===== config.mk =====
export PLATFORM = ihp-sg13g2
export DESIGN_NAME = instr_encoder_fifo
export DESIGN_NICKNAME = d
export VERILOG_FILES = /design/src/rtl/instr_encoder_fifo.sv
export SDC_FILE = /design/constraint.sdc
export NUM_CORES = 1
export LEC_CHECK = 0
export BUFFER_PORTS_ARGS = -buffer_cell sg13g2_buf_2
export CORE_ASPECT_RATIO = 0.5
export CORE_MARGIN = 25
export CORE_UTILIZATION = 50
export CTS_CLUSTER_DIAMETER = 80
export DETAILED_ROUTE_END_ITERATION = 12
export GPL_ROUTABILITY_DRIVEN = 0
export PLACE_DENSITY = 0.72
export REMOVE_ABC_BUFFERS = 1
export SKIP_LAST_GASP = 1
export SYNTH_ARGS = -nofsm -noshare
export SYNTH_HDL_FRONTEND = slang
export SYNTH_SLANG_ARGS = --single-unit
export TNS_END_PERCENT = 10

===== constraint.sdc =====
create_clock -name clk -period 1.5 [get_ports clk]
set_input_delay 0.3 -clock clk [delete_from_list [all_inputs] [get_ports clk]]
set_output_delay 0.3 -clock clk [all_outputs]
set_load 0.05 [all_outputs]

===== src/rtl/instr_encoder_fifo.sv =====
// instr_encoder_fifo: packs a format code, register fields and a 64-bit signed
// immediate into a 32-bit LEGv8 word (LDUR/STUR/CBZ). Words whose immediate
// cannot be recovered by sign extension, and illegal formats, are dropped and
// flagged. Accepted words pass through one register stage (S1) and then queue
// in a DEPTH-entry FIFO for the consumer.
module instr_encoder_fifo #(
   parameter int DEPTH = 4
) (
   input  logic                    clk,
   input  logic                    reset,
   input  logic                    in_valid,
   output logic                    in_ready,
   input  logic [1:0]              in_fmt,
   input  logic [63:0]             in_imm,
   input  logic [4:0]              in_rn,
   input  logic [4:0]              in_rt,
   output logic                    out_valid,
   input  logic                    out_ready,
   output logic [31:0]             out_word,
   output logic [$clog2(DEPTH):0]  level,
   output logic                    err_range,
   output logic                    err_fmt,
   input  logic                    err_clear
);

   localparam int PW = $clog2(DEPTH);
   localparam int LW = PW + 1;

   // D-type immediates are 9-bit signed: everything above bit 8 must be a copy of bit 8
   function automatic logic d_imm_fits(input logic [63:0] imm);
      return (&imm[63:8]) | ~(|imm[63:8]);
   endfunction

   // CB-type immediates are 19-bit signed
   function automatic logic cb_imm_fits(input logic [63:0] imm);
      return (&imm[63:18]) | ~(|imm[63:18]);
   endfunction

   function automatic logic [31:0] encode_word(input logic [1:0]  fmt,
                                               input logic [63:0] imm,
                                               input logic [4:0]  rn,
                                               input logic [4:0]  rt);
      logic [31:0] w;
      case (fmt)
         2'd0:    w = {11'b11111000010, imm[8:0], 2'b00, rn, rt};
         2'd1:    w = {11'b11111000000, imm[8:0], 2'b00, rn, rt};
         default: w = {8'b10110100, imm[18:0], rt};
      endcase
      return w;
   endfunction

   logic              s1_valid_q, s1_valid_d;
   logic [31:0]       s1_word_q, s1_word_d;
   logic [PW-1:0]     wr_ptr_q, wr_ptr_d;
   logic [PW-1:0]     rd_ptr_q, rd_ptr_d;
   logic [LW-1:0]     level_q, level_d;
   logic              err_range_q, err_range_d;
   logic              err_fmt_q, err_fmt_d;
   logic [31:0]       mem_q [DEPTH];

   logic              accept;
   logic              fmt_bad;
   logic              imm_ok;
   logic              load;
   logic              push;
   logic              pop;
   logic [LW-1:0]     occupancy;

   // S1 counts against capacity so that a word in S1 always has a FIFO slot waiting
   assign occupancy = level_q + LW'(s1_valid_q);
   assign in_ready  = reset & (occupancy < LW'(DEPTH));
   assign out_valid = reset & (level_q != '0);
   assign pop       = out_valid & out_ready;
   assign out_word  = out_valid ? mem_q[rd_ptr_q] : 32'd0;
   assign level     = reset ? level_q : '0;
   assign err_range = reset & err_range_q;
   assign err_fmt   = reset & err_fmt_q;

   // Next-state: accept/drop decision, S1 hand-off, FIFO pointers and sticky errors
   always_comb begin
      accept  = in_valid & in_ready;
      fmt_bad = (in_fmt == 2'd3);
      imm_ok  = (in_fmt == 2'd2) ? cb_imm_fits(in_imm) : d_imm_fits(in_imm);
      load    = accept & ~fmt_bad & imm_ok;
      push    = reset & s1_valid_q & ((level_q != LW'(DEPTH)) | pop);

      s1_valid_d = load | (s1_valid_q & ~push);
      s1_word_d  = load ? encode_word(in_fmt, in_imm, in_rn, in_rt) : s1_word_q;

      wr_ptr_d = push ? wr_ptr_q + PW'(1) : wr_ptr_q;
      rd_ptr_d = pop  ? rd_ptr_q + PW'(1) : rd_ptr_q;

      level_d = level_q;
      case ({push, pop})
         2'b10:   level_d = level_q + LW'(1);
         2'b01:   level_d = level_q - LW'(1);
         default: level_d = level_q;
      endcase

      // a new error on the clearing edge wins over the clear
      err_range_d = (err_clear ? 1'b0 : err_range_q) | (accept & ~fmt_bad & ~imm_ok);
      err_fmt_d   = (err_clear ? 1'b0 : err_fmt_q) | (accept & fmt_bad);
   end

   // Control state: synchronous active-low reset discards everything buffered
   always_ff @(posedge clk) begin
      if (!reset) begin
         s1_valid_q  <= 1'b0;
         wr_ptr_q    <= '0;
         rd_ptr_q    <= '0;
         level_q     <= '0;
         err_range_q <= 1'b0;
         err_fmt_q   <= 1'b0;
      end else begin
         s1_valid_q  <= s1_valid_d;
         wr_ptr_q    <= wr_ptr_d;
         rd_ptr_q    <= rd_ptr_d;
         level_q     <= level_d;
         err_range_q <= err_range_d;
         err_fmt_q   <= err_fmt_d;
      end
   end

   // Data storage: qualified by the valid/occupancy state, so no reset needed
   always_ff @(posedge clk) begin
      s1_word_q <= s1_word_d;
      if (push) begin
         mem_q[wr_ptr_q] <= s1_word_q;
      end
   end

endmodule


==> results of run 1 <==
## power by group
part / internal (mW) / total, mW / switching, mW
registers: 5.13 / 5.13 / 0.000415
clock network: 3.18 / 4.56 / 1.38
logic: 0.0903 / 0.216 / 0.126
## area by class of cell
type | instances | share of cell area
inverter | 5 | 0.00160
clock inverter | 14 | 0.00449
tie | 144 | 0.0616
sequential | 142 | 0.410
timing repair buffer | 195 | 0.138
clock buffer | 49 | 0.0886
multi-input combinational | 308 | 0.296
## layer usage
metal   share of wire  vias up
Metal1              -     2518
Metal2           0.54     2088
Metal5              0        -
Metal3           0.45       41
Metal4          0.012        0
## layout by cell type (no fill, tap or decap), drive strengths merged, types with 2 or more instances in the layout
cell,count
buf,244
or4,2
mux4,26
nor3,3
xnor2,3
xor2,3
nand4,14
nor2b,6
dfrbpq,142
and2,39
o21ai,5
mux2,143
a21oi,7
inv,19
or2,2
nor2,11
a22oi,2
nor4,16
nand2,12
tiehi,142
and4,3
nand2b,4
tielo,2
nand3,5
## what timing repair did
item | 4_1_cts | 5_1_grt
pin swaps | 1 | 0
endpoints found under the setup margin | 31 | 41
setup buffers | 7 | 2
gates resized for setup | 44 | 4
## registers in the layout, summed over array words and instances, names as in the netlist, named ones only
register,count
wr_ptr_q,2
s1_word_q,26
level_q,3
mem_q,104
err_range_q,1
s1_valid_q,1
err_fmt_q,1
rd_ptr_q,2
## cell families (layout without fill, tap and decap cells)
| kind of cell | Yosys count | after routing | synth area share |
|---|---|---|---|
| muxes | 169 | 169 | 0.287 |
| DFF | 142 | 142 | 0.555 |
| and+or+nand+nor | 118 | 118 | 0.0945 |
| buffers and inverters | 43 | 263 | 0.0429 |
| AOI/OAI and AO/OA | 15 | 15 | 0.0120 |
| xor gates and xnor gates | 6 | 6 | 0.00695 |
| other | 2 | 144 | 0.00116 |
## stage by stage
step / setup slack [ns] / cell area [um^2] / hold WS (ns) / util
floorplan: -0.750 / 13000 / 0.277 / -
global placement: -0.174 / 15000 / 0.296 / 0.612
detailed placement: -0.223 / 15000 / 0.297 / 0.612
CTS: -0.0768 / 16900 / 0.0719 / 0.692
global route: -0.152 / 17000 / 0.0455 / 0.694
finish: -0.0431 / 17000 / 0.0839 / 0.694
## how the worst max path moves through the flow
stage | from | endpoint | depth (start not counted)
3_3_place_gp | in_imm[20] | s1_word_q[6] | 10
3_5_place_dp | in_imm[20] | s1_word_q[14] | 10
2_1_floorplan | reset | out_word[27] | 3
6_report | level_q[2] | out_word[8] | 7
5_1_grt | level_q[2] | out_word[27] | 7
4_1_cts | level_q[2] | out_word[27] | 7
## critical path: stages, from the launching register on
cell      delay [ns]
dfrbpq_2        0.19
buf_8           0.08
and2_1          0.07
or3_1           0.15
buf_8           0.11
buf_8           0.08
and2_1          0.07
buf_2           0.13
==> metrics.csv, run 1 <==
stage,metric,value,unit
floorplan,tap_cells,0,
layout,final_nets,926,
routing,wl_per_cell,28.6,um
run,cap_violations,0,
worst_setup_path,rr_endpoint,mem_q[2][5],
sta,max_freq,0.648,GHz
clocking,cts_tree,built,
clocking,clk_latency,0.36,ns
grt,grt_max_degree,17,
hold_path,hold_path_class,input pin to flop,
power_and_ir_drop,p_total,9.91,mW
routing,ant_nets,0,
grt,grtUsageTotal,0.0737,
power_and_ir_drop,ir_drop,0.0232,V
routing,wl,24.5,mm
sta,slew_headroom,0.888,
clocking,cts.sinks,142,
floorplan,fp.coreArea,24500,um^2
clocking,clk_path_buf_depth,3,
routing,detail_route.first_pass.iterations,4,
grt,grt_use_metal2,0.180,
worst_setup_path,start_kind,flop,
sta,finalHoldViolations,0,
sta,rsz0062_at_grt,yes,
yosys,synthTopCellsByArea,"dfrbpq_1 56%, mux2_1 20%, mux4_1 7.9%, and2_1 2.8%, nand4_1 1.2%",
floorplan,start_util,0.512,
grt,metal4_usage,0.00206,
worst_setup_path,cp.arrival,1.24,ns
routing,route.metal3.wl,11.0,mm
place,hpwl,18.5,mm
routing,drc,0,
yosys,yosys_most_used_dff,dfrbpq_1,
sta,tightest_slew,0.282,ns
clocking,cts_made_buffers,49,
power_and_ir_drop,cellPowerDensity,584,nW/um^2
sta,fin_worst_skew,0.0107,ns
worst_setup_path,r2r_start,level_q[2],
yosys,synth.distinct_cells,38,
clocking,clkTransAtPathRegs,0.03,ns
layout,diodes,0,
worst_setup_path,worstSetupPathType,flop to output port,
floorplan,dieArea,44300,um^2
sta,slew_violations,0,
layout,fillers,1079,
routing,metal2_length,13.3,mm
sta,setup_viol,25,
yosys,avgSynthCellArea,25.3,um^2
yosys,ys_ff_latch,142,
routing,wl_metal4,299,um
grt,top_usage_layer,Metal2,
sta,setup_slack,-0.0431,ns
grt,metal3_usage,0.120,
outcome,violations,"max-fanout violations, negative setup slack",
place,dp.cells,785,
sta,period_minus_slack,1.54,ns
sta,drv_fanout,1,
grt,grt_pass1_wl,37.4,mm
layout,layoutNonFillerInstCount,857,
yosys,yosys_warnings,1,
worst_setup_path,cp.required,1.20,ns
sta,setup_tns,-0.655,ns
routing,drt_first_iter_violations,212,
sta,final_min_period_over_clock_period,1.03,
grt,grt_overflow,0,
yosys,yosys.area.top_type,dfrbpq_1,
layout,regArea,6960,um^2
clocking,cts_hold_buffers,0,
worst_setup_path,rr_worst_depth,8,
yosys,syn-cell-area,12500,um^2
yosys,ys_seq_area_frac,0.555,
floorplan,die_x,274,um
worst_setup_path,endpoint_kind,output port,
routing,drt-vias-per-instance,5.42,
grt,grt_antenna_before_repair,0,
yosys,syn_inst,495,
yosys,synth_top_area_frac,0.555,
layout,syn2layout_area_growth,35.5,%
worst_setup_path,ff2ff_setup_slack,0.06,ns
hold_path,hold_depth,2,
place,io_buffers,117,
layout,drive_gt1_frac,0.260,
outcome,status,"finished, violations left",
yosys,synthTopCellsByCount,"142 x dfrbpq_1, 137 x mux2_1, 38 x and2_1, 26 x mux4_1, 16 x buf_1",
layout,multi_input_area,5020,um^2
routing,vias,4647,
hold_path,whs_endpoint,err_range_q,
yosys,post-synth-top-count-cell,dfrbpq_1,
clocking,cts-htree-levels,5,
clocking,root_buffer,buf_8,
floorplan,pin_count,120,
floorplan,fp.dieH,162,um
power_and_ir_drop,p_leak,607,nW
floorplan,fp-row-count,29,
worst_setup_path,crit_path_max_fanout,8,
hold_path,min_from,err_clear,
grt,grt_pass1_vias,5189,
(Power assumes the default switching activity.)
==> run 2: changes to the inputs <==
--- a/config.mk
+++ b/config.mk
@@ -8,11 +8,12 @@
 export BUFFER_PORTS_ARGS = -buffer_cell sg13g2_buf_2
 export CORE_ASPECT_RATIO = 0.5
 export CORE_MARGIN = 25
-export CORE_UTILIZATION = 50
+export CORE_UTILIZATION = 55
 export CTS_CLUSTER_DIAMETER = 80
 export DETAILED_ROUTE_END_ITERATION = 12
 export GPL_ROUTABILITY_DRIVEN = 0
-export PLACE_DENSITY = 0.72
+export GPL_TIMING_DRIVEN = 0
+export PLACE_DENSITY = 0.78
 export REMOVE_ABC_BUFFERS = 1
 export SKIP_LAST_GASP = 1
 export SYNTH_ARGS = -nofsm -noshare
==> constraint.sdc (replaced) <==
create_clock -name clk -period 1.5 [get_ports clk]
set_input_delay 0.3 -clock clk [delete_from_list [all_inputs] [get_ports clk]]
set_output_delay 0.3 -clock clk [all_outputs]
set_load 0.005 [all_outputs]
==> run 2 against run 1 <==
Effect of this change: the flow still finishes with violations (max-fanout violations, negative setup slack); register-to-register slack lost 0.11 ns; flip-flop and latch count is the same; die area shrank 6.9%; global-route usage grew 1.2 points; non-clock buffer count shrank 15; worst setup slack lost 0.040 ns; fmax shrank 2.6%; clock power grew 1%; highest routed layer unchanged.
==> metrics.csv, run 2 (same netlist as run 1, synthesis figures left out) <==
stage,metric,value,unit
outcome,status,"finished, violations left",
outcome,violations,"max-fanout violations, negative setup slack",
routing,drt_first_iter_violations,306,
clocking,cts.sinks,142,
layout,final_nets,911,
layout,design_area,16500,um^2
place,dp.cells,760,
clocking,cts_made_buffers,49,
power_and_ir_drop,ir_drop,0.00532,V
grt,grt_pass1_vias,5202,
grt,grt_antenna_before_repair,0,
clocking,clk_path_buf_depth,3,
floorplan,start_util,0.577,
sta,setup_slack,-0.0835,ns
sta,hold_slack,0.0911,ns
layout,mostFrequentLayoutCells,"142 x tiehi, 138 x dfrbpq_1, 137 x mux2_1",
place,dpl_cell_area,14400,um^2
floorplan,fp-row-count,27,
floorplan,dieArea,41300,um^2
routing,drc,0,
worst_setup_path,worstSetupPathType,flop to output port,
worst_setup_path,cp_cell_sequence,buf_8 > and2_1 > or3_2 > buf_8 > buf_8 > and2_1 > buf_2,
power_and_ir_drop,cellPowerDensity,603,nW/um^2
layout,reg_top3,"mem_q (104), s1_word_q (26), level_q (3)",
worst_setup_path,cp-startpoint,level_q[1],
power_and_ir_drop,clkPwrFrac,0.463,
floorplan,fp.dieH,157,um
worst_setup_path,cp.arrival,1.28,ns
sta,drv_fanout,1,
floorplan,die_x,263,um
power_and_ir_drop,swShare,0.155,
floorplan,tap_cells,0,
routing,ant_nets,0,
clocking,cts_hold_buffers,0,
layout,final_common_cell,tiehi,
power_and_ir_drop,internal_power,8.41,mW
clocking,clk_latency,0.37,ns
layout,layoutNonFillerInstCount,842,
sta,tightest_slew,0.292,ns
layout,top_register,mem_q,
worst_setup_path,slowest_delay,0.22,ns
hold_path,hold_path_class,input pin to flop,
sta,slew_violations,0,
routing,vias,4857,
sta,rsz0062_at_grt,yes,
run,cap_violations,0,
routing,wl,26.3,mm
grt,grtUsageTotal,0.0858,
layout,post-route-util,0.760,
place,hpwl,18.6,mm
power_and_ir_drop,power_frac_comb,0.020,
grt,grt_pass1_wl,39.2,mm
power_and_ir_drop,p_leak,466,nW
power_and_ir_drop,p_sw,1.54,mW
sta,setup_viol,84,
hold_path,min_from,err_clear,
place,io_buffers,117,
grt,grt_overflow,0,
layout,diodes,0,
worst_setup_path,endpoint_kind,output port,
clocking,cts-htree-levels,5,
layout,fillers,813,
clocking,cts_tree,built,
floorplan,fp.coreArea,21700,um^2
sta,slew_headroom,0.884,
routing,wl_per_cell,31.2,um
worst_setup_path,crit_slowest_cell,or3_2,
clocking,root_buffer,buf_8,
layout,syn2layout_area_growth,31.7,%
power_and_ir_drop,p_total,9.94,mW
worst_setup_path,cp_common_cell,buf_8,
sta,fin_worst_skew,0.00619,ns
worst_setup_path,r2r_start,level_q[2],
worst_setup_path,crit_path_max_fanout,8,
power_and_ir_drop,pwr-share-seq,0.516,
worst_setup_path,cp.required,1.20,ns
clocking,clkTransAtPathRegs,0.03,ns
worst_setup_path,start_kind,flop,
routing,drt-vias-per-instance,5.77,
layout,largest_reg_flops,104,
sta,period_minus_slack,1.58,ns
sta,finalHoldViolations,0,
sta,final_min_period_over_clock_period,1.06,
grt,grt_max_degree,17,
floorplan,pin_count,120,
sta,max_freq,0.632,GHz
routing,detail_route.first_pass.iterations,4,
layout,drive_gt1_frac,0.264,
==> run 2: metrics by stage <==
step	setup slack (ns)	setup TNS [ns]
final	-0.0835	-3.05
after global routing	-0.165	-11.22
after CTS	-0.0988	-4.16
after detailed placement	-0.513	-31.27
after global placement	-1.12	-109.24
after floorplan	-0.393	-26.85
==> run 2: power groups by stage <==
stage / clock, mW / sequential (mW) / combinational (mW)
floorplan: 0 / 5.18 / 0.0786
global placement: 0 / 5.18 / 0.181
detailed placement: 0 / 5.18 / 0.191
CTS: 4.60 / 5.13 / 0.191
global route: 4.83 / 5.13 / 0.223
finish: 4.61 / 5.13 / 0.202
==> run 2: path summary, 6_finish.rpt <==
check / end / slack (ns) / cells past startpoint
max reg2reg: mem_q[1][22] / -0.05 / 8
min: err_range_q / 0.09 / 2
max: out_word[30] / -0.08 / 7
min reg2reg: mem_q[2][18] / 0.31 / 1
==> run 2: final cells by class <==
| cell class | count | area [um^2] | share of cell area |
|---|---|---|---|
| flip-flops and latches | 142 | 6960 | 0.422 |
| multi-input cells | 308 | 5020 | 0.304 |
| repair buffers | 180 | 1860 | 0.113 |
| clock buffers | 49 | 1500 | 0.0912 |
| tie cells | 144 | 1050 | 0.0634 |
| clock inverters | 14 | 76.2 | 0.00462 |
| inverters | 5 | 27.2 | 0.00165 |
==> run 2: layer usage <==
layer   vias up  wire length (um)  GRT usage
Metal1     2489                 -          -
Metal2     2254             13700      0.214
Metal5        -                 0          0
Metal3      114             11800      0.138
Metal4        0               790   0.000753
==> run 2: worst max-delay path: cells and delay by family, from the launching register on <==
kind / cells / cell delay (ns)
AND/OR/NAND/NOR: 3 / 0.38
flip-flops: 1 / 0.19
buffers and inverters: 4 / 0.35
==> run 2: timing repair <==
action,4_1_cts,5_1_grt
setup endpoints to repair,146,153
gates resized for setup,52,9
cloned,0,0
pin swaps,1,1
setup buffers,16,10
==> run 3: changes to the inputs <==
--- a/config.mk
+++ b/config.mk
@@ -5,15 +5,16 @@
 export SDC_FILE = /design/constraint.sdc
 export NUM_CORES = 1
 export LEC_CHECK = 0
+export ABC_AREA = 1
 export BUFFER_PORTS_ARGS = -buffer_cell sg13g2_buf_2
 export CORE_ASPECT_RATIO = 0.5
 export CORE_MARGIN = 25
-export CORE_UTILIZATION = 55
+export CORE_UTILIZATION = 51
 export CTS_CLUSTER_DIAMETER = 80
 export DETAILED_ROUTE_END_ITERATION = 12
 export GPL_ROUTABILITY_DRIVEN = 0
 export GPL_TIMING_DRIVEN = 0
-export PLACE_DENSITY = 0.78
+export PLACE_DENSITY = 0.72
 export REMOVE_ABC_BUFFERS = 1
 export SKIP_LAST_GASP = 1
 export SYNTH_ARGS = -nofsm -noshare
==> run 3 against run 2 <==
Effect of this change: the run still ends with max-fanout violations, negative setup slack unresolved; clock-buffer cell count unchanged; sequential power increased by 9.4%; power increased by 9.7%; global-route usage increased by 0.31 points; critical path type unchanged; largest cell class unchanged; largest power group unchanged.
==> metrics.csv, run 3 <==
stage,metric,value,unit
routing,metal2_length,17.4,mm
worst_setup_path,ff2ff_setup_slack,0.01,ns
clocking,clk_path_buf_depth,3,
sta,fin_worst_skew,0.0116,ns
yosys,avgSynthCellArea,14.9,um^2
grt,grt_max_degree,17,
layout,final_nets,1376,
power_and_ir_drop,p_leak,626,nW
worst_setup_path,worstSetupPathType,flop to output port,
sta,slew_violations,0,
layout,syn2layout_area_growth,32.1,%
layout,final_common_cell,nand2_1,
sta,rsz0062_at_grt,yes,
clocking,clkTransAtPathRegs,0.03,ns
worst_setup_path,rr_worst_depth,12,
place,dp.cells,1219,
worst_setup_path,cp.arrival,1.25,ns
layout,drive_gt1_frac,0.210,
layout,diodes,0,
grt,grt_pass1_wl,49.3,mm
yosys,ys_ff_latch,142,
yosys,syn-cell-area,13900,um^2
yosys,yosys_warnings,1,
routing,detail_route.first_pass.iterations,5,
clocking,cts-htree-levels,5,
outcome,status,"finished, violations left",
floorplan,tap_cells,0,
clocking,cts.sinks,142,
layout,reg_top3,"mem_q (104), s1_word_q (26), level_q (3)",
grt,grt_pass1_vias,7360,
yosys,yosys.area.top_type,dfrbpq_1,
layout,layoutNonFillerInstCount,1307,
layout,mostFrequentLayoutCells,"212 x nand2_1, 142 x tiehi, 140 x buf_2",
worst_setup_path,crit_path_max_fanout,8,
grt,grtUsageTotal,0.0889,
yosys,synthTopCellsByArea,"dfrbpq_1 50%, nand2_1 11%, o21ai_1 8.9%, nand2b_1 3.8%, a21oi_1 3.6%",
routing,wl_per_cell,24.3,um
grt,grt_overflow,0,
sta,slew_headroom,0.908,
floorplan,fp.coreArea,26400,um^2
sta,tightest_slew,0.231,ns
sta,period_minus_slack,1.55,ns
place,place_ws,-0.667,ns
worst_setup_path,r2r_start,level_q[2],
clocking,cts_hold_buffers,0,
layout,top_register,mem_q,
floorplan,start_util,0.526,
power_and_ir_drop,ir_drop,0.0103,V
routing,route.metal3.wl,13.4,mm
worst_setup_path,crit_path_end,out_word[15],
routing,vias,7124,
routing,ant_nets,0,
routing,drt-vias-per-instance,5.45,
routing,wl_metal4,1.02,mm
sta,max_freq,0.644,GHz
clocking,root_buffer,buf_8,
grt,grt_antenna_before_repair,0,
place,hpwl,23.8,mm
worst_setup_path,cp.required,1.20,ns
clocking,clk_latency,0.37,ns
worst_setup_path,rr_endpoint,mem_q[1][12],
floorplan,fp-row-count,30,
yosys,ys_seq_area_frac,0.501,
layout,fillers,1273,
routing,drt_first_iter_violations,380,
clocking,cts_made_buffers,49,
layout,largest_reg_flops,104,
floorplan,pin_count,120,
floorplan,dieArea,47200,um^2
hold_path,min_from,err_clear,
sta,final_min_period_over_clock_period,1.04,
clocking,cts_tree,built,
yosys,synth_top_area_frac,0.501,
floorplan,die_x,283,um
sta,finalHoldViolations,0,
sta,setup_slack,-0.0527,ns
worst_setup_path,start_kind,flop,
hold_path,hold_path_class,input pin to flop,
power_and_ir_drop,p_total,10.9,mW
sta,hold_slack,0.0876,ns
power_and_ir_drop,cellPowerDensity,595,nW/um^2
yosys,synthTopCellsByCount,"214 x nand2_1, 142 x dfrbpq_1, 136 x o21ai_1, 78 x inv_1, 58 x nand2b_1",
yosys,syn_inst,935,
yosys,synth.distinct_cells,27,
sta,drv_fanout,1,
routing,drc,0,
routing,wl,31.8,mm
floorplan,fp.dieH,167,um
outcome,violations,"max-fanout violations, negative setup slack",
sta,setup_viol,21,
place,io_buffers,117,
yosys,yosys_most_used_dff,dfrbpq_1,
yosys,post-synth-top-count-cell,nand2_1,
worst_setup_path,endpoint_kind,output port,
run,cap_violations,0,
-- run 3: layout make-up --
class / instances / area (um^2) / share of cell area
clock buffers: 49 / 1500 / 0.0820
repair buffers: 232 / 2610 / 0.142
multi-input cells: 647 / 5700 / 0.311
inverters: 79 / 452 / 0.0246
flip-flops and latches: 142 / 6960 / 0.379
tie cells: 144 / 1050 / 0.0570
clock inverters: 14 / 76.2 / 0.00415
-- run 3: stage by stage --
stage,utilization,setup TNS (ns),cell area (um^2)
floorplan,-,-61.93,14100
global placement,0.573,-200.61,15100
detailed placement,0.597,-65.86,15800
CTS,0.681,-1.48,18000
global route,0.695,-6.80,18400
finish,0.695,-0.574,18400
-- run 3: worst max-delay path, cell delays in order (launching register included) --
cell and delay [ns]:
dfrbpq_2 0.22, buf_8 0.09, inv_8 0.03, buf_16 0.07
buf_16 0.08, buf_16 0.08, nand2b_1 0.04, nand3_1 0.09
a21oi_2 0.09, buf_2 0.09
-- run 3: cell families after synthesis --
logic type                count (synthesis)  synth area share
AOI/OAI and AO/OA                       191             0.125
buffers and inverters                   144            0.0935
and+or+nand+nor                         441             0.261
xor gates and xnor gates                  1           0.00104
other                                     2           0.00104
muxes                                    14            0.0183
DFF                                     142             0.501
-- run 3: worst min-delay path by stage --
stage / to / depth (start not counted)
6_report: err_range_q / 2
4_1_cts: err_range_q / 2
2_1_floorplan: s1_word_q[0] / 2
3_5_place_dp: s1_word_q[22] / 2
5_1_grt: err_range_q / 2
3_3_place_gp: s1_word_q[14] / 2
-- run 3: per-layer routing --
layer   share of wire  up-vias  track usage
Metal1              -     3738            -
Metal2           0.55     3211        0.226
Metal3           0.42      173        0.138
Metal4          0.032        2      0.00135
Metal5        0.00047        -            0
-- run 3: power by group --
part           switching, mW  internal (mW)  total, mW
sequential            0.0984           5.51       5.61
clock                   1.41           3.19       4.59
combinational          0.417          0.295      0.712
-- run 3: what timing repair did --
action / 4_1_cts / 5_1_grt
pin swaps: 10 / 9
endpoints found under the setup margin: 140 / 139
resized for setup: 98 / 39
setup buffers: 12 / 18
